## src/rtl/seq_alu.sv

```systemverilog
// seq_alu: clocked W-bit ALU with operand registers, run/busy/done/err handshake.
// Define SEQ_ALU_MUL_EN to build the shift-add multiplier for op 0010; otherwise that op is illegal.
module seq_alu #(
    parameter int W = 3
) (
    input  logic         clk,
    input  logic         rst,
    input  logic [W-1:0] A,
    input  logic [W-1:0] B,
    input  logic         load1,
    input  logic         load2,
    input  logic [3:0]   op_code,
    input  logic         run,
    output logic [W-1:0] C,
    output logic         busy,
    output logic         done,
    output logic         err,
    output logic         ovf
);
    typedef enum logic [1:0] {IDLE, EXEC, MUL} state_t;

    state_t       state, state_nx;
    logic [W-1:0] reg_a, reg_b, op_a, op_b;
    logic [3:0]   op;
    logic [W-1:0] res;
    logic         res_ovf, res_ok;
    logic [W:0]   sum;

`ifdef SEQ_ALU_MUL_EN
    localparam int         CW     = $clog2(W + 1);
    localparam logic [3:0] OP_MUL = 4'b0010;

    logic [2*W-1:0] prod, prod_nx, mcand;
    logic [W-1:0]   mplier;
    logic [CW-1:0]  cnt;
    logic           mul_last;

    assign prod_nx  = prod + (mplier[0] ? mcand : '0);
    assign mul_last = (cnt == CW'(1));
`endif

    assign busy = (state != IDLE);

    always_ff @(posedge clk or posedge rst) begin
        if (rst) state <= IDLE;
        else     state <= state_nx;
    end

    always_comb begin
        state_nx = state;
        case (state)
            IDLE: if (run) begin
`ifdef SEQ_ALU_MUL_EN
                state_nx = (op_code == OP_MUL) ? MUL : EXEC;
`else
                state_nx = EXEC;
`endif
            end
            EXEC: state_nx = IDLE;
            MUL: begin
`ifdef SEQ_ALU_MUL_EN
                if (mul_last) state_nx = IDLE;
`else
                state_nx = IDLE;
`endif
            end
            default: state_nx = IDLE;
        endcase
    end

    // Single-cycle ops; op 0010 only reaches here when the multiplier is absent.
    always_comb begin
        sum     = {1'b0, op_a} + {1'b0, op_b};
        res     = '0;
        res_ovf = 1'b0;
        res_ok  = 1'b1;
        case (op)
            4'b0000: {res_ovf, res} = sum;
            4'b0001: res = op_a ^ op_b;
            4'b0011: res = op_a << 2;
            4'b0100: res = op_a >> 2;
            4'b0101: res = op_a & op_b;
            4'b0110: res = op_a | op_b;
            4'b0111: res = ~(op_a & op_b);
            4'b1000: res = ~(op_a | op_b);
            4'b1001: res = op_a << 1;
            4'b1010: res = op_a >> 1;
            default: res_ok = 1'b0;
        endcase
    end

    always_ff @(posedge clk or posedge rst) begin
        if (rst) begin
            reg_a  <= '0;
            reg_b  <= '0;
            op_a   <= '0;
            op_b   <= '0;
            op     <= '0;
            C      <= '0;
            ovf    <= 1'b0;
            done   <= 1'b0;
            err    <= 1'b0;
`ifdef SEQ_ALU_MUL_EN
            prod   <= '0;
            mcand  <= '0;
            mplier <= '0;
            cnt    <= '0;
`endif
        end else begin
            done <= 1'b0;
            err  <= 1'b0;
            if (load1) reg_a <= A;
            if (load2) reg_b <= B;
            case (state)
                IDLE: if (run) begin
                    op_a   <= reg_a;
                    op_b   <= reg_b;
                    op     <= op_code;
`ifdef SEQ_ALU_MUL_EN
                    prod   <= '0;
                    mcand  <= {{W{1'b0}}, reg_a};
                    mplier <= reg_b;
                    cnt    <= CW'(W);
`endif
                end
                EXEC: begin
                    if (res_ok) begin
                        C    <= res;
                        ovf  <= res_ovf;
                        done <= 1'b1;
                    end else begin
                        err  <= 1'b1;
                    end
                end
`ifdef SEQ_ALU_MUL_EN
                MUL: begin
                    prod   <= prod_nx;
                    mcand  <= mcand << 1;
                    mplier <= mplier >> 1;
                    cnt    <= cnt - CW'(1);
                    if (mul_last) begin
                        C    <= prod_nx[W-1:0];
                        ovf  <= |prod_nx[2*W-1:W];
                        done <= 1'b1;
                    end
                end
`endif
                default: ;
            endcase
        end
    end
endmodule

```

## config.mk

```make
export PLATFORM = ihp-sg13g2
export DESIGN_NAME = seq_alu
export DESIGN_NICKNAME = d
export VERILOG_FILES = /design/src/rtl/seq_alu.sv
export SDC_FILE = /design/constraint.sdc
export NUM_CORES = 1
export LEC_CHECK = 0
export BUFFER_PORTS_ARGS = -buffer_cell sg13g2_buf_4
export CORE_UTILIZATION = 40
export DETAILED_ROUTE_END_ITERATION = 8
export SLEW_MARGIN = 20
export SYNTH_ARGS = -nofsm -noshare
export SYNTH_HDL_FRONTEND = slang
export SYNTH_SLANG_ARGS = --single-unit
```

## constraint.sdc

```tcl
create_clock -name clk -period 2.3 [get_ports clk]
set_clock_uncertainty 0.05 [all_clocks]
set_input_delay 0.115 -clock clk [delete_from_list [all_inputs] [get_ports clk]]
set_output_delay 0.115 -clock clk [all_outputs]
set_load 0.01 [all_outputs]
```

==> insert_results.sql, run 1 <==
INSERT INTO impl_metrics (metric_group, metric, value, unit) VALUES
('status', 'status', 'finished clean', ''),
('drt', 'drc', '0', ''),
('floorplanning', 'dieArea', '12130', 'sq um'),
('setup_path', 'rrSetupSlack', '1010', 'ps'),
('placement', 'io_buffers', '21', ''),
('placement', 'hpwl', '2.873', 'mm'),
('sta', 'final_setup_violation_count', '0', ''),
('setup_path', 'rr_endpoint', 'C[2]', ''),
('sta', 'slew_headroom', '88.36', '%'),
('drt', 'route.detailed.vias_per_inst', '6.191', ''),
('placement', 'pre_cts_slack', '1041', 'ps'),
('sta', 'totalNegativeSetupSlack', '0', 'ps'),
('floorplanning', 'core_area', '5378', 'sq um'),
('yosys', 'synthesis.yosys.warnings', '1', ''),
('clock_network', 'clock_buffer_count_from_cts', '5', ''),
('yosys', 'post_synth_mux_area_share', '11.25', '%'),
('drt', 'routedWlPerCell', '23.65', 'microns'),
('yosys', 'synth_sequential_area_ratio', '49.88', '%'),
('setup_path', 'start_kind', 'flop', ''),
('pwr', 'power-per-cell-area', '404.0', 'nW/um^2'),
('clock_network', 'clk_pin_slew', '50', 'ps'),
('global_routing', 'pin_count_of_the_biggest_net_entering_global_routing', '9', ''),
('cells_and_area', 'stdcell_count', '157', ''),
('yosys', 'synth_compound_area_share', '13.25', '%'),
('clock_network', 'clock_latency', '190', 'ps'),
('floorplanning', 'die_span_in_y', '110.2', 'microns'),
('sta', 'finalHoldWorstSlack', '24.80', 'ps'),
('drt', 'wirelength', '3.713', 'mm'),
('yosys', 'simple_logic_cell_fraction_of_the_synthesized_area', '16.87', '%'),
('setup_path', 'end_kind', 'flop', ''),
('yosys', 'synthesis.nets', '143', ''),
('pwr', 'peakVddDrop', '0.005616', 'V'),
('cells_and_area', 'finish.utilization', '48.72', '%'),
('clock_network', 'numClockSinks', '23', ''),
('cells_and_area', 'insertedDiodeCount', '0', ''),
('setup_path', 'critPathRequiredTime', '2320', 'ps'),
('clock_network', 'clk_path_buf_depth', '2', ''),
('run', 'maxCapViolCount', '0', ''),
('cells_and_area', 'post_route_cells_drive_above_1_share', '17.83', '%'),
('hold_path', 'hp_class', 'input pin to flop', ''),
('sta', 'worst_slew_pin_slew', '291.9', 'ps'),
('sta', 'maxClockFrequency', '0.7747', 'GHz'),
('floorplanning', 'initial_utilization', '42.00', '%'),
('global_routing', 'grt_use_total', '4.632', '%'),
('setup_path', 'cp-endpoint', 'C[2]', ''),
('sta', 'finalCriticalPeriod', '1291', 'ps'),
('clock_network', 'cts_max_level', '2', ''),
('floorplanning', 'well_tap_count', '0', ''),
('sta', 'final_hold_viol_count', '0', ''),
('setup_path', 'worstReg2RegStart', 'op[1]', ''),
('yosys', 'synth_comb_area_leader', 'simple AND/OR/NAND/NOR gates', ''),
('clock_network', 'ctsRootBufferMaster', 'sg13g2_buf_4', ''),
('clock_network', 'cts_tree', 'built', ''),
('clock_network', 'postCtsSetupRepairBufs', '0', ''),
('cells_and_area', 'n_fill_cell', '314', ''),
('drt', 'detailroute.wirelength.metal4', '157', 'microns'),
('drt', 'remaining_antenna_violation_count', '0', ''),
('floorplanning', 'chipWidth', '110.2', 'microns'),
('clock_network', 'cells_resized_by_post_cts_repair', '0', ''),
('floorplanning', 'placementRows', '19', ''),
('sta', 'max_fanout_violation_count', '0', ''),
('cells_and_area', 'final_cell_area', '2620', 'sq um'),
('yosys', 'post_synth_instance_area', '2259', 'sq um'),
('clock_network', 'hold_bufs_at_cts', '0', ''),
('placement', 'place_area', '2542', 'sq um'),
('yosys', 'postSynthAreaPerCell', '17.65', 'sq um'),
('setup_path', 'worstPathArrival', '1310', 'ps'),
('sta', 'setup_slack', '1009', 'ps'),
('sta', 'slew_viol_final', '0', ''),
('floorplanning', 'ioPinCount', '22', ''),
('yosys', 'yosys.cell_types.count', '27', '');
## placed cells by master (no fill, tap or decap), types with 2 or more instances in the layout
| master | netlist | routed |
|---|---|---|
| sg13g2_and2_1 | 3 | 3 |
| sg13g2_buf_4 | 0 | 26 |
| sg13g2_a21o_1 | 3 | 3 |
| sg13g2_nor4_1 | 2 | 2 |
| sg13g2_nand3_1 | 3 | 3 |
| sg13g2_a21oi_1 | 6 | 6 |
| sg13g2_a221oi_1 | 3 | 3 |
| sg13g2_buf_1 | 3 | 9 |
| sg13g2_inv_1 | 7 | 8 |
| sg13g2_nand2_1 | 9 | 9 |
| sg13g2_xnor2_1 | 4 | 4 |
| sg13g2_mux2_1 | 14 | 14 |
| sg13g2_a22oi_1 | 5 | 5 |
| sg13g2_nand2b_1 | 4 | 4 |
| sg13g2_nor2_1 | 7 | 7 |
| sg13g2_dfrbpq_1 | 23 | 23 |
| sg13g2_nor3_1 | 3 | 3 |
| sg13g2_o21ai_1 | 12 | 12 |
| sg13g2_nor2b_1 | 6 | 6 |
## flip-flops by register name, indices dropped and copies added, names as in the netlist, 3 cells and up
name,flops
C,3
op,4
op_b,3
reg_b,3
op_a,3
reg_a,3
## Yosys cell counts
cell | instances | area share, %
sg13g2_buf_1 | 3 | 0.96
sg13g2_or2_1 | 1 | 0.40
sg13g2_nor3_1 | 3 | 1.2
sg13g2_xnor2_1 | 4 | 2.6
sg13g2_o21ai_1 | 12 | 4.8
sg13g2_buf_2 | 2 | 0.80
sg13g2_and4_1 | 1 | 0.64
sg13g2_a221oi_1 | 3 | 1.9
sg13g2_nand2_1 | 9 | 2.9
sg13g2_nor4_1 | 2 | 0.96
sg13g2_nand2_2 | 1 | 0.48
sg13g2_nand2b_1 | 4 | 1.6
sg13g2_dfrbpq_1 | 23 | 50
sg13g2_and2_1 | 3 | 1.2
sg13g2_nand4_1 | 1 | 0.48
sg13g2_inv_1 | 7 | 1.7
sg13g2_nand3_1 | 3 | 1.2
sg13g2_mux2_1 | 14 | 11
sg13g2_xor2_1 | 1 | 0.64
sg13g2_a21oi_1 | 6 | 2.4
sg13g2_a22oi_1 | 5 | 2.4
sg13g2_nor2b_2 | 1 | 0.56
sg13g2_nor2_1 | 7 | 2.2
sg13g2_buf_8 | 2 | 2.1
sg13g2_nor2b_1 | 6 | 2.4
sg13g2_a21o_1 | 3 | 1.7
sg13g2_and3_1 | 1 | 0.56
## power breakdown
group / internal [mW] / switching [mW] / total [mW]
logic: 0.122 / 0.106 / 0.229
registers: 0.619 / 0.0417 / 0.661
clock network: 0.0815 / 0.0872 / 0.169
total: 0.823 / 0.235 / 1.06
## routing by layer
layer	part of all wire, %	global-route usage (%)	vias to the layer above
Metal5	0	0	-
Metal4	4.2	0.3167	0
Metal3	44	7.012	21
Metal2	51	11.88	424
Metal1	-	-	527
## worst min path at each step
stage	end	slack, ps
2_1_floorplan	op[1]	160
3_3_place_gp	op[3]	230
3_5_place_dp	op[2]	230
4_1_cts	op[2]	20
5_1_grt	op[2]	20
6_report	op[2]	20
## cells by family (layout without fill, tap and decap cells)
logic type                count (synthesis)  count (layout)
xor gates and xnor gates                  5               5
AOI/OAI and AO/OA                        29              29
muxes                                    14              14
and+or+nand+nor                          43              43
DFF                                      23              23
buffers and inverters                    14              43
## cell type report
type,count,area [sq um],area share (%)
clock inverters,1,5.443,0.2078
inverters,7,38.10,1.454
multi-input cells,91,1007,38.43
clock buffers,5,72.58,2.770
repair buffers,30,370.1,14.13
flip-flops and latches,23,1127,43.01
## critical path, stage by stage (launching register included)
cell,delay (ps)
sg13g2_dfrbpq_1,240
sg13g2_buf_1,170
sg13g2_nor2b_2,130
sg13g2_a221oi_1,210
sg13g2_nand2_2,160
sg13g2_or2_1,140
sg13g2_o21ai_1,80
(Power assumes the default switching activity.)
==> run 2, diff against run 1 <==
==> constraint.sdc (replaced) <==
create_clock -name clk -period 1.3 [get_ports clk]
set_clock_uncertainty 0.05 [all_clocks]
set_input_delay 0.065 -clock clk [delete_from_list [all_inputs] [get_ports clk]]
set_output_delay 0.065 -clock clk [all_outputs]
set_load 0.01 [all_outputs]
==> insert_results.sql, run 2 (synthesis results as in run 1) <==
INSERT INTO impl_metrics (metric_group, metric, value, unit) VALUES
('status', 'status', 'finished clean', ''),
('cells_and_area', 'multi_input_area', '1007', 'sq um'),
('sta', 'finalCriticalPeriod', '1133', 'ps'),
('setup_path', 'worstReg2RegStart', 'op[0]', ''),
('setup_path', 'largest_fanout_on_the_critical_path', '7', ''),
('placement', 'pre_cts_slack', '183.5', 'ps'),
('clock_network', 'cts_max_level', '2', ''),
('sta', 'final_hold_viol_count', '0', ''),
('global_routing', 'pin_count_of_the_biggest_net_entering_global_routing', '9', ''),
('setup_path', 'worstPathArrival', '1150', 'ps'),
('sta', 'max_fanout_violation_count', '0', ''),
('floorplanning', 'ioPinCount', '22', ''),
('setup_path', 'timing.critical_path.cells', 'buf_1, buf_1, a21oi_1, a221oi_1, nor3_1, a22oi_1', ''),
('drt', 'remaining_antenna_violation_count', '0', ''),
('placement', 'io_buffers', '21', ''),
('sta', 'final.period_utilization', '87.13', '%'),
('global_routing', 'number_of_global_route_vias_before_repair', '1068', ''),
('pwr', 'peakVddDrop', '0.003896', 'V'),
('pwr', 'power_frac_clock', '15.5', '%'),
('cells_and_area', 'layout_commonest_cell', 'sg13g2_buf_4', ''),
('clock_network', 'clock_latency', '190', 'ps'),
('setup_path', 'crit_type', 'flop to flop', ''),
('pwr', 'comb_power_share', '22.2', '%'),
('drt', 'metal2Wirelength', '2.244', 'mm'),
('drt', 'drc', '0', ''),
('cells_and_area', 'n_fill_cell', '300', ''),
('setup_path', 'critical-path-top-delay-family', 'compound AO/OA/AOI/OAI gates', ''),
('sta', 'worst_slew_pin_slew', '226.8', 'ps'),
('setup_path', 'critical_path.slowest_cell', 'sg13g2_dfrbpq_1', ''),
('hold_path', 'hp_class', 'input pin to flop', ''),
('pwr', 'power-per-cell-area', '698.5', 'nW/um^2'),
('cells_and_area', 'final-seq-area', '1127', 'sq um'),
('drt', 'routedWlPerCell', '24.98', 'microns'),
('cells_and_area', 'area.growth.synth_to_final', '19.84', '%'),
('placement', 'gp_congestion', '0.4776', ''),
('pwr', 'power.sequential.fraction', '62.3', '%'),
('drt', 'detailroute.wirelength.metal4', '242', 'microns'),
('cells_and_area', 'largest_register_ff_count', '4', ''),
('floorplanning', 'dieArea', '12130', 'sq um'),
('setup_path', 'cpPeakStageDelay', '250', 'ps'),
('floorplanning', 'initial_utilization', '42.00', '%'),
('sta', 'slew_headroom', '90.95', '%'),
('clock_network', 'ctsRootBufferMaster', 'sg13g2_buf_4', ''),
('drt', 'wirelength', '4.097', 'mm'),
('setup_path', 'crit_path_frequent_cell', 'sg13g2_buf_1', ''),
('drt', 'drt_pass1_iterations', '4', ''),
('setup_path', 'cp-startpoint', 'op[0]', ''),
('drt', 'route.detailed.vias_per_inst', '6.274', ''),
('floorplanning', 'die_span_in_y', '110.2', 'microns'),
('pwr', 'power_switching_share', '22.51', '%'),
('sta', 'maxClockFrequency', '0.8828', 'GHz'),
('cells_and_area', 'insertedDiodeCount', '0', ''),
('placement', 'hpwl', '3.204', 'mm'),
('global_routing', 'antenna_violations_before_repair', '0', ''),
('hold_path', 'timing.hold.worst.start', 'A[2]', ''),
('drt', 'routed_length_on_metal3', '1.609', 'mm'),
('pwr', 'cellInternalPower', '1.465', 'mW'),
('floorplanning', 'chipWidth', '110.2', 'microns'),
('clock_network', 'clk_path_buf_depth', '2', ''),
('cells_and_area', 'largest_register', 'op', ''),
('clock_network', 'numClockSinks', '23', ''),
('floorplanning', 'well_tap_count', '0', ''),
('clock_network', 'clk_pin_slew', '40', 'ps'),
('run', 'maxCapViolCount', '0', ''),
('pwr', 'p_sw', '0.4255', 'mW'),
('sta', 'rsz0062_at_grt', 'false', ''),
('setup_path', 'cp.buffers_inverters', '2', ''),
('drt', 'drt_iter0_markers', '95', ''),
('setup_path', 'critPathRequiredTime', '1310', 'ps'),
('sta', 'slew_viol_final', '0', ''),
('clock_network', 'clock_buffer_count_from_cts', '5', ''),
('sta', 'totalNegativeSetupSlack', '0', 'ps'),
('drt', 'topRoutingLayerUsed', 'Metal4', ''),
('floorplanning', 'core_area', '5378', 'sq um'),
('floorplanning', 'placementRows', '19', ''),
('cells_and_area', 'post_route_cells_drive_above_1_share', '17.07', '%'),
('clock_network', 'cts_tree', 'built', ''),
('setup_path', 'end_kind', 'flop', ''),
('drt', 'routed-via-count', '1029', ''),
('pwr', 'p_leak', '185.0', 'nW'),
('global_routing', 'grt_first_pass_wirelength', '6.912', 'mm'),
('cells_and_area', 'final_cell_mix', '26 x sg13g2_buf_4, 23 x sg13g2_dfrbpq_1, 14 x sg13g2_mux2_1, 12 x sg13g2_o21ai_1, 12 x sg13g2_buf_1', ''),
('setup_path', 'start_kind', 'flop', ''),
('sta', 'final_setup_violation_count', '0', ''),
('global_routing', 'globalRoute.totalOverflow', '0', ''),
('cells_and_area', 'finish.net_count', '180', ''),
('sta', 'setup_slack', '167.3', 'ps'),
('global_routing', 'grt_use_total', '5.192', '%');
==> run 2: cell types whose count changed in the layout (fill, tap and decap cells not counted) <==
cell,change
sg13g2_dlygate4sd3_1,+4
sg13g2_buf_1,+3
==> run 2: what timing repair did <==
action                     4_1_cts  5_1_grt
setup buffers                    0        0
resized for setup                0        0
hold endpoints to repair         3        1
setup endpoints to repair        0        0
hold buffers                     3        1
==> run 2: path summary, 6_finish.rpt <==
path	to	slack [ps]	cells past startpoint
max	C[1]	170	6
min reg2reg	op_b[2]	240	2
max reg2reg	C[1]	170	6
min	reg_a[2]	10	2
min in group asynchronous	op[1]	60	2
max in group asynchronous	op_a[0]	840	3
==> run 2: area by class of cell <==
type,count,share of cell area [%]
flip-flops and latches,23,41.62
repair buffers,37,16.89
inverters,7,1.408
clock inverters,1,0.2011
clock buffers,5,2.681
multi-input cells,91,37.20
==> run 2: layer usage <==
layer   up-vias  global-route usage [%]
Metal2      451                   13.97
Metal3       40                   7.189
Metal4        0                  0.5938
Metal1      538                       -
Metal5        -                       0
==> run 2: through the flow <==
stage	total power [mW]	area (sq um)	hold slack [ps]	std cells	utilization, %
6_report	1.891	2707	13.90	164	50.34
5_1_grt	1.998	2707	1.778	164	50.34
4_1_cts	1.905	2691	6.669	163	50.03
3_5_place_dp	1.597	2564	178.1	154	47.67
3_3_place_gp	1.577	2564	175.6	154	47.67
2_1_floorplan	1.445	2259	110.6	128	-
==> run 2: power groups by stage <==
stage	clock [mW]	combinational (mW)	sequential [mW]
6_report	0.293	0.421	1.18
5_1_grt	0.339	0.467	1.19
4_1_cts	0.306	0.420	1.18
3_5_place_dp	0	0.408	1.19
3_3_place_gp	0	0.393	1.18
2_1_floorplan	0	0.281	1.16
